$ cat config.mk
export PLATFORM = ihp-sg13g2
export DESIGN_NAME = lane_queue_tracker
export DESIGN_NICKNAME = d
export VERILOG_FILES = /design/src/rtl/lane_queue_tracker.sv
export SDC_FILE = /design/constraint.sdc
export NUM_CORES = 1
export LEC_CHECK = 0
export BUFFER_PORTS_ARGS = -buffer_cell sg13g2_buf_4
export CORE_MARGIN = 22
export CORE_UTILIZATION = 50
export DETAILED_ROUTE_END_ITERATION = 8
export GPL_ROUTABILITY_DRIVEN = 0
export GPL_TIMING_DRIVEN = 0
export PLACE_DENSITY_LB_ADDON = 0.12
export SLEW_MARGIN = 20
export SYNTH_ARGS = -nofsm -noshare
export SYNTH_HDL_FRONTEND = slang
export SYNTH_SLANG_ARGS = --single-unit
$ cat constraint.sdc
create_clock -name clk -period 6 [get_ports clk]
set_input_delay 0.9 -clock clk [delete_from_list [all_inputs] [get_ports clk]]
set_output_delay 0.9 -clock clk [all_outputs]
set_load 0.02 [all_outputs]
$ cat src/rtl/lane_queue_tracker.sv
// lane_queue_tracker: per-lane car queue counters with green-timed departures,
// busiest-lane indication and an emergency request latch feeding Breadboard.
module lane_queue_tracker #(
    parameter int DEPART_PERIOD = 4
) (
    input  logic        clk,
    input  logic        rst,
    input  logic [7:0]  carArrive,
    input  logic [7:0]  greenIn,
    input  logic        emgReq,
    input  logic [7:0]  emgReqLane,
    input  logic        emgClear,
    output logic [63:0] lanes,
    output logic        emgSignal,
    output logic [7:0]  emgLane,
    output logic [7:0]  busiestLane,
    output logic [7:0]  satFlag
);
    localparam int TW = DEPART_PERIOD > 2 ? $clog2(DEPART_PERIOD) : 1;
    localparam logic [TW-1:0] LAST = TW'(DEPART_PERIOD - 1);

    typedef enum logic {IDLE, ACTIVE} emg_state_t;

    logic [7:0][7:0]    r_cnt, w_cnt_nxt;
    logic [7:0][TW-1:0] r_tmr, w_tmr_nxt;
    logic [7:0]         r_sat, w_sat_nxt;
    logic [7:0]         r_busy, w_busy, w_best;
    logic [7:0]         w_serve, w_dep, w_lost;
    logic               r_emg_sig, w_req_ok;
    logic [7:0]         r_emg_lane;
    emg_state_t         r_state;

    // Arrival and departure together cancel; an arrival is lost only when it would overflow.
    always_comb begin
        w_serve   = '0;
        w_dep     = '0;
        w_lost    = '0;
        w_cnt_nxt = r_cnt;
        w_tmr_nxt = r_tmr;
        w_sat_nxt = r_sat;
        for (int k = 0; k < 8; k++) begin
            w_serve[k]   = greenIn[k] && r_cnt[k] != 8'd0;
            w_dep[k]     = w_serve[k] && r_tmr[k] == LAST;
            w_lost[k]    = carArrive[k] && !w_dep[k] && r_cnt[k] == 8'hFF;
            w_cnt_nxt[k] = (carArrive[k] == w_dep[k] || w_lost[k]) ? r_cnt[k] :
                           carArrive[k] ? r_cnt[k] + 8'd1 : r_cnt[k] - 8'd1;
            w_tmr_nxt[k] = (!w_serve[k] || w_dep[k]) ? '0 : r_tmr[k] + TW'(1);
            w_sat_nxt[k] = r_sat[k] | w_lost[k];
        end
    end

    // Ascending scan with >= lets the highest index win ties.
    always_comb begin
        w_best = '0;
        w_busy = '0;
        for (int k = 0; k < 8; k++) begin
            if (r_cnt[k] != 8'd0 && r_cnt[k] >= w_best) begin
                w_best = r_cnt[k];
                w_busy = 8'd1 << k;
            end
        end
    end

    assign w_req_ok = emgReq && emgReqLane != 8'd0 && (emgReqLane & (emgReqLane - 8'd1)) == 8'd0;

    always_ff @(posedge clk or posedge rst) begin
        if (rst) begin
            r_cnt  <= '0;
            r_tmr  <= '0;
            r_sat  <= '0;
            r_busy <= '0;
        end else begin
            r_cnt  <= w_cnt_nxt;
            r_tmr  <= w_tmr_nxt;
            r_sat  <= w_sat_nxt;
            r_busy <= w_busy;
        end
    end

    always_ff @(posedge clk or posedge rst) begin
        if (rst) begin
            r_state    <= IDLE;
            r_emg_sig  <= 1'b0;
            r_emg_lane <= '0;
        end else begin
            case (r_state)
                IDLE: if (w_req_ok) begin
                    r_state    <= ACTIVE;
                    r_emg_sig  <= 1'b1;
                    r_emg_lane <= emgReqLane;
                end
                ACTIVE: if (emgClear) begin
                    r_state    <= IDLE;
                    r_emg_sig  <= 1'b0;
                    r_emg_lane <= '0;
                end
                default: r_state <= IDLE;
            endcase
        end
    end

    assign lanes       = r_cnt;
    assign busiestLane = r_busy;
    assign satFlag     = r_sat;
    assign emgSignal   = r_emg_sig;
    assign emgLane     = r_emg_lane;
endmodule

; ---- Word level (Yosys, flattened, before mapping)
; Index checks and enable logic that the tools add are counted.
[op_classes]
addsub = 25
magnitude_cmp = 7
n_eq_ne = 26
n_mux = 40
n_bitwise = 10
n_reduce_logical = 84
[ops]
columns = op, n
row1 = $mux 8, 24
row2 = $reduce_bool 8->1, 9
row3 = $sub 8x1->8 const B, 9
row4 = $add 8x1->8 const B, 8
row5 = $eq 8x8->1 const B, 8
row6 = $ge 8x8->1, 7
row7 = $logic_and 1x1->1, 41
row8 = $add 2x1->2 const B, 8
row9 = $eq 2x2->1 const B, 8
row10 = $logic_not 1->1, 16
row11 = $logic_or 1x1->1, 16
row12 = $mux 2, 8
row13 = $pmux 8 s2, 1
row14 = $and 8x8->8, 1
row15 = $eq 1x1->1, 8
row16 = $logic_not 8->1, 1
row17 = $or 1x1->1, 8
row18 = $mux 1, 5
row19 = $ne 2x2->1 const B, 2
row20 = $pmux 1 s2, 2
row21 = $reduce_and 2->1, 1
row22 = $not 1->1, 1
[totals]
reg_bits = 106
input_bits = 28
out_inout_bits = 89
elab_cells = 213

; ---- Depth between registers and ports, before layout
; Gate-level depths: netlist (run 1).
[depth]
word_depth = 23
ltp_mapped = 39
ltp_nobuf = 27

; ---- Worst setup path before layout (run 1)
; No wires, ideal clock.
[synth_timing]
path_type = reg-to-reg
from = register r_cnt (netlist bit lanes[5])
to = register r_busy[0], in the netlist busiestLane[0]
setup_ps = 120
arrival_ps = 4676
required_time_ps = 5880
slack_ps = 1204
path_stages_with_launch = 39
n_path_buf = 11
period_less_slack_ps = 4796
cell_sequence = dfrbpq_1 buf_8 nand2b_2 and3_1 nor4_2 or2_2 nand3_1 buf_8 buf_16 a221oi_1 o21ai_1 a22oi_1 buf_4 mux2_1 buf_4 a21o_1 a221oi_1 buf_2 (+3 left out) a22oi_1 a221oi_1 mux2_2 o21ai_1 buf_8 and2_1 buf_8 a221oi_1 a221oi_1 a21o_2 buf_8 a21o_1 nand4_1 a221oi_1 a221oi_1 a22oi_1 buf_2 and4_1
[synth_via]
elab_chain_len = 23
elab_cells_between_ends = 30
classes_between = 7 x order compare / 15 x mux / 8 x reduce/logical
[synth_lines]
columns = element, line
row1 = start: declaration, 24  ; logic [7:0][7:0] r_cnt, w_cnt_nxt;
row2 = start signal: assignment, 73  ; r_cnt <= w_cnt_nxt;
row3 = $reduce_bool 8->1, 57  ; if (r_cnt[k] != 8'd0 && r_cnt[k] >= w_best) begin
row4 = $mux 8, 57
row5 = $ge 8x8->1, 57
row6 = $logic_and 1x1->1, 57
row7 = $mux 8, 57
row8 = $ge 8x8->1, 57
row9 = $logic_and 1x1->1, 57
row10 = $mux 8, 57
row11 = (+8 left out), -
row12 = $mux 8, 57
row13 = $ge 8x8->1, 57
row14 = $logic_and 1x1->1, 57
row15 = $mux 8, 57
row16 = $ge 8x8->1, 57
row17 = $logic_and 1x1->1, 57
row18 = $mux 8 (*), 57
row19 = named net w_busy[0], 27  ; logic [7:0] r_busy, w_busy, w_best;
row20 = end signal: assignment, 76  ; r_busy <= w_busy;
row21 = end: declaration, 27
; The timed path passes the listed nets; every way through them passes the cells marked *.
; A chain may end at the register's enable or synchronous reset.

; ---- Worst setup path after layout (run 1)
[layout_timing]
from = register r_cnt (netlist bit lanes[15])
to = register r_busy[0], in the netlist busiestLane[0]
[layout_via]
elab_chain_len = 21
elab_cells_between_ends = 28
classes_between = 7 x order compare / 13 x mux / 8 x reduce/logical
[layout_lines]
columns = element, line
row1 = $ge 8x8->1 / $reduce_bool 8->1 (equally long branches), 57
row2 = $logic_and 1x1->1, 57
row3 = $mux 8, 57
row4 = $ge 8x8->1, 57
row5 = $logic_and 1x1->1, 57
row6 = $mux 8, 57
row7 = $ge 8x8->1, 57
row8 = $logic_and 1x1->1, 57
row9 = (+6 left out), -
row10 = $mux 8, 57
row11 = $ge 8x8->1, 57
row12 = $logic_and 1x1->1, 57
row13 = $mux 8, 57
row14 = $ge 8x8->1, 57
row15 = $logic_and 1x1->1, 57
row16 = $mux 8 (*), 57
row17 = named net w_busy[0], 27
; Marks and branches as above.

==> results of run 1 <==
## cells by family after synthesis
logic type	share of synthesized area [%]
compound gates	16.3
xor+xnor	8.40
buf+inv	11.2
flops	34.2
simple gates	25.6
mux	4.36
## final cells by class
cell class	count	area, um^2	area share (%)
Inverter	80	439	2.37
Multi-Input combinational cell	791	8370	45.2
Sequential cell	106	5200	28.1
Timing Repair Buffer	206	2470	13.3
Clock inverter	6	32.7	0.176
Clock buffer	17	749	4.04
Buffer	103	1270	6.87
## cells in the final DEF, fill, tap and decap left out, types with 10 or more instances in the layout
cell	count
nor3_1	23
buf_1	133
nand4_1	38
nand3_1	58
o21ai_1	69
and4_1	10
buf_4	131
mux2_1	29
nor2_1	107
a22oi_1	28
inv_1	84
a21oi_1	73
xor2_1	18
nor2b_1	14
buf_16	18
a21o_1	28
a221oi_1	27
and2_1	20
nand2b_1	19
nor4_1	15
buf_2	16
buf_8	28
nand2_1	80
xnor2_1	70
dfrbpq_1	103
## final timing paths
path,from,to,depth (start not counted)
max,lanes[15],busiestLane[0],46
max in group asynchronous,rst,lanes[40],5
max reg2reg,lanes[15],busiestLane[0],46
min,r_tmr[12],r_tmr[12],1
min reg2reg,r_tmr[12],r_tmr[12],1
min in group asynchronous,rst,satFlag[7],3
## metal layers
metal / track usage [%] / vias up / wire length (um)
Metal5: 0 / - / 32
Metal4: 0.0649 / 4 / 1420
Metal3: 17.0 / 268 / 16800
Metal2: 22.5 / 3739 / 16800
Metal1: - / 4265 / -
## stage by stage
| stage | TNS, ns | std cells | worst slack, ns | hold WS, ns |
|---|---|---|---|---|
| 2_1_floorplan | 0 | 1080 | 1.20 | 0.255 |
| 3_3_place_gp | 0 | 1189 | 0.594 | 0.267 |
| 3_5_place_dp | -5.80 | 1258 | -0.803 | 0.274 |
| 4_1_cts | 0 | 1295 | 0.0100 | 0.282 |
| 5_1_grt | -0.163 | 1309 | -0.0525 | 0.287 |
| 6_report | 0 | 1309 | 0.279 | 0.281 |
## flip-flops by register name, indices dropped and copies added, names as in the netlist
| register | count |
|---|---|
| r_tmr | 16 |
| lanes | 64 |
| r_state | 1 |
| emgSignal | 1 |
| satFlag | 8 |
| busiestLane | 8 |
| emgLane | 8 |
## repair_timing
item,CTS,global route
resized for setup,16,33
pin swaps,9,28
setup endpoints to repair,8,8
setup buffers,14,14
==> results.json, run 1 <==
{
  "status": "finished with violations",
  "failed_checks": "fanout limit",
  "vias": 8276,
  "grt_usage_pct": 9.76,
  "drt-total-wl_um": 35000,
  "slew_violations": 0,
  "insertion_delay_ns": 0.31,
  "netlist_instances": 1080,
  "grt_start_max_net_pins": 17,
  "fanout_violations": 1,
  "fin_worst_skew_ns": 0.00880,
  "critical_path_buf_inv_count": 20,
  "relSlewSlack_pct": 80.8,
  "ant_nets": 0,
  "fin_nets": 1333,
  "grt_pass1_wl_um": 54700,
  "cp_top_family": "compound AO/OA/AOI/OAI gates",
  "cts.clk_slew.worst_paths_ns": 0.03,
  "synthFlopType": "dfrbpq_1",
  "syn-cell-area_um2": 15200,
  "gr-total-overflow": 0,
  "reg2reg_slack_ns": 0.28,
  "h-tree-depth": 4,
  "n_antenna_cell": 0,
  "synth_top_area_cell": "dfrbpq_1",
  "synth.most_common_cell": "nor2_1",
  "coreArea_um2": 29600,
  "yosysSeqAreaShare_pct": 34.2,
  "synth_top_area_share_pct": 34.2,
  "max_freq_ghz": 0.175,
  "drc": 0,
  "grt_pass1_vias": 8390,
  "hold_viol": 0,
  "fin_util_pct": 62.5,
  "drive_gt1_share_pct": 17.3,
  "cap_violations": 0,
  "io_pins": 117,
  "die_w_um": 218,
  "yosysUniqueCellTypes": 40,
  "drtPass1Iterations": 5,
  "ys_warn_count": 1,
  "worstSetupPathType": "reg2reg",
  "startpoint_type": "flip-flop",
  "synth.area.top_cells": "dfrbpq_1, xnor2_1, nor2_1",
  "clock-sinks": 106,
  "avgViaCountPerCell": 6.32,
  "placed_cell_area_um2": 17300,
  "holdCritPathClass": "reg2reg",
  "cpMostUsedCell": "buf_8",
  "holdBufCountCts": 0,
  "nWellTaps": 0,
  "worst_pin_slew_ns": 0.481,
  "die_y_um": 218,
  "required_ns": 6.19,
  "drtIter0Drc": 435,
  "avgRoutedWirePerCell_um": 26.8,
  "n_fill_cell": 1590,
  "rows": 45,
  "initial_utilization_pct": 51.3,
  "crit_arrival_ns": 5.91,
  "dp_hpwl_um": 27400,
  "die_area_um2": 47700,
  "stdcell_area_um2": 18500,
  "port-buffer-count": 109,
  "setup_violations": 0,
  "min_period_over_period_pct": 95.4,
  "synth_nets": 1108,
  "fin_crit_ns": 5.72,
  "cts_root_buf": "buf_8",
  "cts_buffer_depth": 2,
  "syn_area_per_cell_um2": 14.1,
  "numCtsBuffers": 17,
  "areaGrowthSynthToFinish_pct": 21.8,
  "antenna_found_initial": 0,
  "worst_setup_path_end_kind": "flip-flop",
  "cts_tree": "built",
  "synth_seq_cells": 106,
  "synthTopCellsByCount": "nor2_1, dfrbpq_1, nand2_1",
  "slowest_stage": "or4_1",
  "max_stage_delay_ns": 0.24,
  "critical_path.max_fanout": 8
}
Power of run 1 is left out: the tool's default activity adds up to more than one toggle a clock period on the data nets, which glitch-free logic cannot reach.
==> inputs of run 2 (changes only) <==
==> constraint.sdc (replaced) <==
create_clock -name clk -period 5.8 [get_ports clk]
set_input_delay 0.87 -clock clk [delete_from_list [all_inputs] [get_ports clk]]
set_output_delay 0.87 -clock clk [all_outputs]
set_load 0.02 [all_outputs]
==> run 2 against run 1 <==
The run still ends with fanout limit unresolved. Maximum frequency is 3.1% higher. Clock-buffer cell count is the same. Clock skew grew 0.00051 ns. Die area is the same. Core utilization rose by 1.3 points. Critical path depth is the same. Cell area up 2.0%. Hold slack about the same. Sequential cell count unchanged. Highest routed layer unchanged.
==> results.json, run 2 (same netlist as run 1, synthesis figures left out) <==
{
  "status": "finished with violations",
  "failed_checks": "fanout limit",
  "worstHoldStart": "r_tmr[12]",
  "final_common_cell": "buf_1",
  "fin_crit_ns": 5.55,
  "setup_slack_ns": 0.252,
  "antenna_found_initial": 0,
  "startpoint_type": "flip-flop",
  "avgViaCountPerCell": 6.35,
  "clock-sinks": 106,
  "crit_cells": 46,
  "insertion_delay_ns": 0.31,
  "areaGrowthSynthToFinish_pct": 24.3,
  "seq_area_um2": 5200,
  "cts.clk_slew.worst_paths_ns": 0.03,
  "drtIter0Drc": 518,
  "holdBufCountCts": 0,
  "grt_pass1_wl_um": 54800,
  "min_period_over_period_pct": 95.7,
  "cpMostUsedCell": "buf_8",
  "multi_input_area_um2": 8380,
  "initial_utilization_pct": 51.3,
  "die_area_um2": 47700,
  "slowest_stage": "a221oi_1",
  "ant_nets": 0,
  "cap_violations": 0,
  "grt_usage_pct": 9.79,
  "grt_start_max_net_pins": 17,
  "critical_path.max_fanout": 8,
  "die_y_um": 218,
  "die_w_um": 218,
  "crit_arrival_ns": 5.73,
  "worst_pin_slew_ns": 0.454,
  "n_fill_cell": 1551,
  "avgRoutedWirePerCell_um": 26.8,
  "dp_slack_ns": -1.00,
  "io_pins": 117,
  "cts_buffer_depth": 2,
  "cp_top_family": "buffers and inverters",
  "vias": 8416,
  "regToRegEndpoint": "busiestLane[6]",
  "worstSetupPathType": "reg2reg",
  "slew_violations": 0,
  "port-buffer-count": 109,
  "drive_gt1_share_pct": 17.6,
  "holdCritPathClass": "reg2reg",
  "numCtsBuffers": 17,
  "stdcell_area_um2": 18900,
  "fin_util_pct": 63.8,
  "fin_worst_skew_ns": 0.00931,
  "grt_pass1_vias": 8410,
  "reg2reg_slack_ns": 0.25,
  "max_freq_ghz": 0.180,
  "placed_cell_area_um2": 17300,
  "layout_common_cells": "buf_1, buf_4, nor2_1",
  "drtPass1Iterations": 5,
  "fin_nets": 1350,
  "max_stage_delay_ns": 0.26,
  "drt-total-wl_um": 35600,
  "holdPathEnd": "r_tmr[12]",
  "required_ns": 5.99,
  "cts_tree": "built",
  "cts_root_buf": "buf_8",
  "h-tree-depth": 4,
  "fanout_violations": 1,
  "drc": 0,
  "relSlewSlack_pct": 81.9,
  "nWellTaps": 0,
  "dp_hpwl_um": 27400,
  "r2r_cells": 46,
  "n_antenna_cell": 0,
  "gr-total-overflow": 0,
  "holdPathStages": 1,
  "rows": 45,
  "setup_violations": 0,
  "hold_viol": 0,
  "critical_path_buf_inv_count": 20,
  "largest_reg_flops": 64,
  "coreArea_um2": 29600,
  "worst_setup_path_end_kind": "flip-flop",
  "reg2reg_from": "lanes[13]"
}
==> run 2: layout make-up <==
| cell class | instances | area share (%) |
|---|---|---|
| clock buffers | 17 | 3.96 |
| multi-input cells | 791 | 44.3 |
| flip-flops and latches | 106 | 27.5 |
| repair buffers | 226 | 14.9 |
| inverters | 80 | 2.41 |
| plain buffers | 100 | 6.73 |
| clock inverters | 6 | 0.173 |
==> run 2: worst max-delay path by stage <==
stage	start	endpoint	slack [ns]
after floorplan	lanes[5]	busiestLane[0]	1.00
after global placement	lanes[5]	busiestLane[3]	0.39
after detailed placement	lanes[5]	busiestLane[3]	-1.00
after CTS	lanes[5]	busiestLane[3]	0.002
after global routing	lanes[1]	busiestLane[4]	-0.10
final	lanes[13]	busiestLane[6]	0.25
==> run 2: layer usage <==
layer	track usage (%)	wire length (um)	up-vias
Metal1	-	-	4308
Metal2	22.7	17100	3834
Metal3	17.0	17000	270
Metal4	0.0649	1470	4
Metal5	0	39	-
==> run 2: timing repair <==
action,in CTS,in global routing
pin swaps,17,37
setup buffers,19,29
setup endpoints to repair,8,8
resized for setup,22,58
==> run 2: through the flow <==
step / instances / hold slack [ns] / TNS, ns
5_1_grt: 1326 / 0.287 / -0.459
3_3_place_gp: 1189 / 0.267 / 0
3_5_place_dp: 1258 / 0.274 / -7.40
6_report: 1326 / 0.281 / 0
2_1_floorplan: 1080 / 0.255 / 0
4_1_cts: 1300 / 0.282 / 0
Power of run 2 is left out for the same reason.
==> inputs of run 3 (changes only) <==
--- a/config.mk
+++ b/config.mk
@@ -11,7 +11,7 @@
 export DETAILED_ROUTE_END_ITERATION = 8
 export GPL_ROUTABILITY_DRIVEN = 0
 export GPL_TIMING_DRIVEN = 0
-export PLACE_DENSITY_LB_ADDON = 0.12
+export PLACE_DENSITY_LB_ADDON = 0.1
 export SLEW_MARGIN = 20
 export SYNTH_ARGS = -nofsm -noshare
 export SYNTH_HDL_FRONTEND = slang
==> run 3 against run 2 <==
The flow still finishes with violations (fanout limit). Via count grew 1.1%. Core utilization shrank 0.70 points. Wire length grew 1.0%. Final cell count shrank 0.30%. First-iteration DRC count grew 9.3%. Die area is the same. Critical path type unchanged.
==> results.json, run 3 (same netlist as run 1, synthesis figures left out) <==
{
  "dp.cells": 1259,
  "drc": 0,
  "setup_violations": 0,
  "failed_checks": "fanout limit",
  "antenna_found_initial": 0,
  "cts_root_buf": "buf_8",
  "slowest_stage": "nor3_1",
  "grt_start_max_net_pins": 17,
  "fin_crit_ns": 5.57,
  "holdCritPathClass": "reg2reg",
  "clock-sinks": 106,
  "io_pins": 117,
  "fin_util_pct": 63.1,
  "grt_usage_pct": 9.98,
  "h-tree-depth": 4,
  "coreArea_um2": 29600,
  "worst_setup_path_end_kind": "flip-flop",
  "die_w_um": 218,
  "avgRoutedWirePerCell_um": 27.2,
  "cap_violations": 0,
  "insertion_delay_ns": 0.31,
  "ant_nets": 0,
  "final_common_cell": "buf_1",
  "setup_slack_ns": 0.228,
  "largest_reg_flops": 64,
  "rows": 45,
  "required_ns": 5.97,
  "fin_worst_skew_ns": 0.0127,
  "cp_top_family": "compound AO/OA/AOI/OAI gates",
  "drt-total-wl_um": 35900,
  "relSlewSlack_pct": 81.2,
  "vias": 8511,
  "critical_path_buf_inv_count": 18,
  "worst_pin_slew_ns": 0.471,
  "min_period_over_period_pct": 96.1,
  "avgViaCountPerCell": 6.44,
  "grt_pass1_vias": 8617,
  "cts_buffer_depth": 2,
  "hold_viol": 0,
  "worstSetupPathType": "reg2reg",
  "status": "finished with violations",
  "drive_gt1_share_pct": 17.4,
  "nWellTaps": 0,
  "numCtsBuffers": 17,
  "dp_slack_ns": -0.990,
  "layout_common_cells": "buf_1, buf_4, nor2_1",
  "die_area_um2": 47700,
  "holdBufCountCts": 0,
  "fin_nets": 1346,
  "whs_ns": 0.281,
  "initial_utilization_pct": 51.3,
  "areaGrowthSynthToFinish_pct": 23.0,
  "n_antenna_cell": 0,
  "cts.clk_slew.worst_paths_ns": 0.03,
  "final_cells": 1322,
  "slew_violations": 0,
  "max_freq_ghz": 0.179,
  "port-buffer-count": 109,
  "die_y_um": 218,
  "drtIter0Drc": 566,
  "fanout_violations": 1,
  "drtPass1Iterations": 5,
  "gr-total-overflow": 0,
  "dp_hpwl_um": 27800,
  "cts_tree": "built",
  "startpoint_type": "flip-flop",
  "critical_path.max_fanout": 8,
  "grt_pass1_wl_um": 55900,
  "cpMostUsedCell": "buf_8",
  "crit_arrival_ns": 5.74,
  "max_stage_delay_ns": 0.27
}
[run 3: changes by cell type in the layout (fill, tap and decap cells not counted), sizes merged]
cell / change
buf: -4
[run 3: what timing repair did]
action / in CTS / in global routing
resized for setup: 28 / 33
endpoints found under the setup margin: 8 / 8
pin swaps: 20 / 32
setup buffers: 19 / 23
[run 3: layer usage]
layer   routed length, um  GRT usage [%]
Metal4               1670          0.269
Metal3              17000           16.9
Metal5                  8              0
Metal2              17300           23.4
[run 3: worst paths after layout]
| kind | from | to | slack (ns) | cells past startpoint |
|---|---|---|---|---|
| setup / recovery | lanes[1] | busiestLane[3] | 0.23 | 44 |
| hold / removal | satFlag[0] | satFlag[0] | 0.28 | 1 |
| setup reg to reg | lanes[1] | busiestLane[3] | 0.23 | 44 |
| hold reg to reg | satFlag[0] | satFlag[0] | 0.28 | 1 |
| max in group asynchronous | rst | lanes[21] | 3.79 | 7 |
| min in group asynchronous | rst | lanes[45] | 0.99 | 3 |
[run 3: worst reg2reg max path: cells and delay by family, from the launching register on]
family | cells | stage delay, ns
buf+inv | 18 | 1.72
compound gates | 16 | 2.02
simple gates | 9 | 1.34
flops | 1 | 0.19
mux | 1 | 0.20
[run 3: final cells by class]
type | instances | area [um^2]
plain buffers | 101 | 1260
flip-flops and latches | 106 | 5200
inverters | 80 | 439
clock inverters | 6 | 32.7
repair buffers | 221 | 2650
multi-input cells | 791 | 8380
clock buffers | 17 | 749
fillers | 1606 | 10900
[run 3: metrics by stage]
step,TNS (ns),area (um^2)
floorplan,0,15200
global placement,0,16800
detailed placement,-7.37,17300
CTS,0,18300
global route,-0.125,18700
finish,0,18700
Power of run 3 is left out for the same reason.
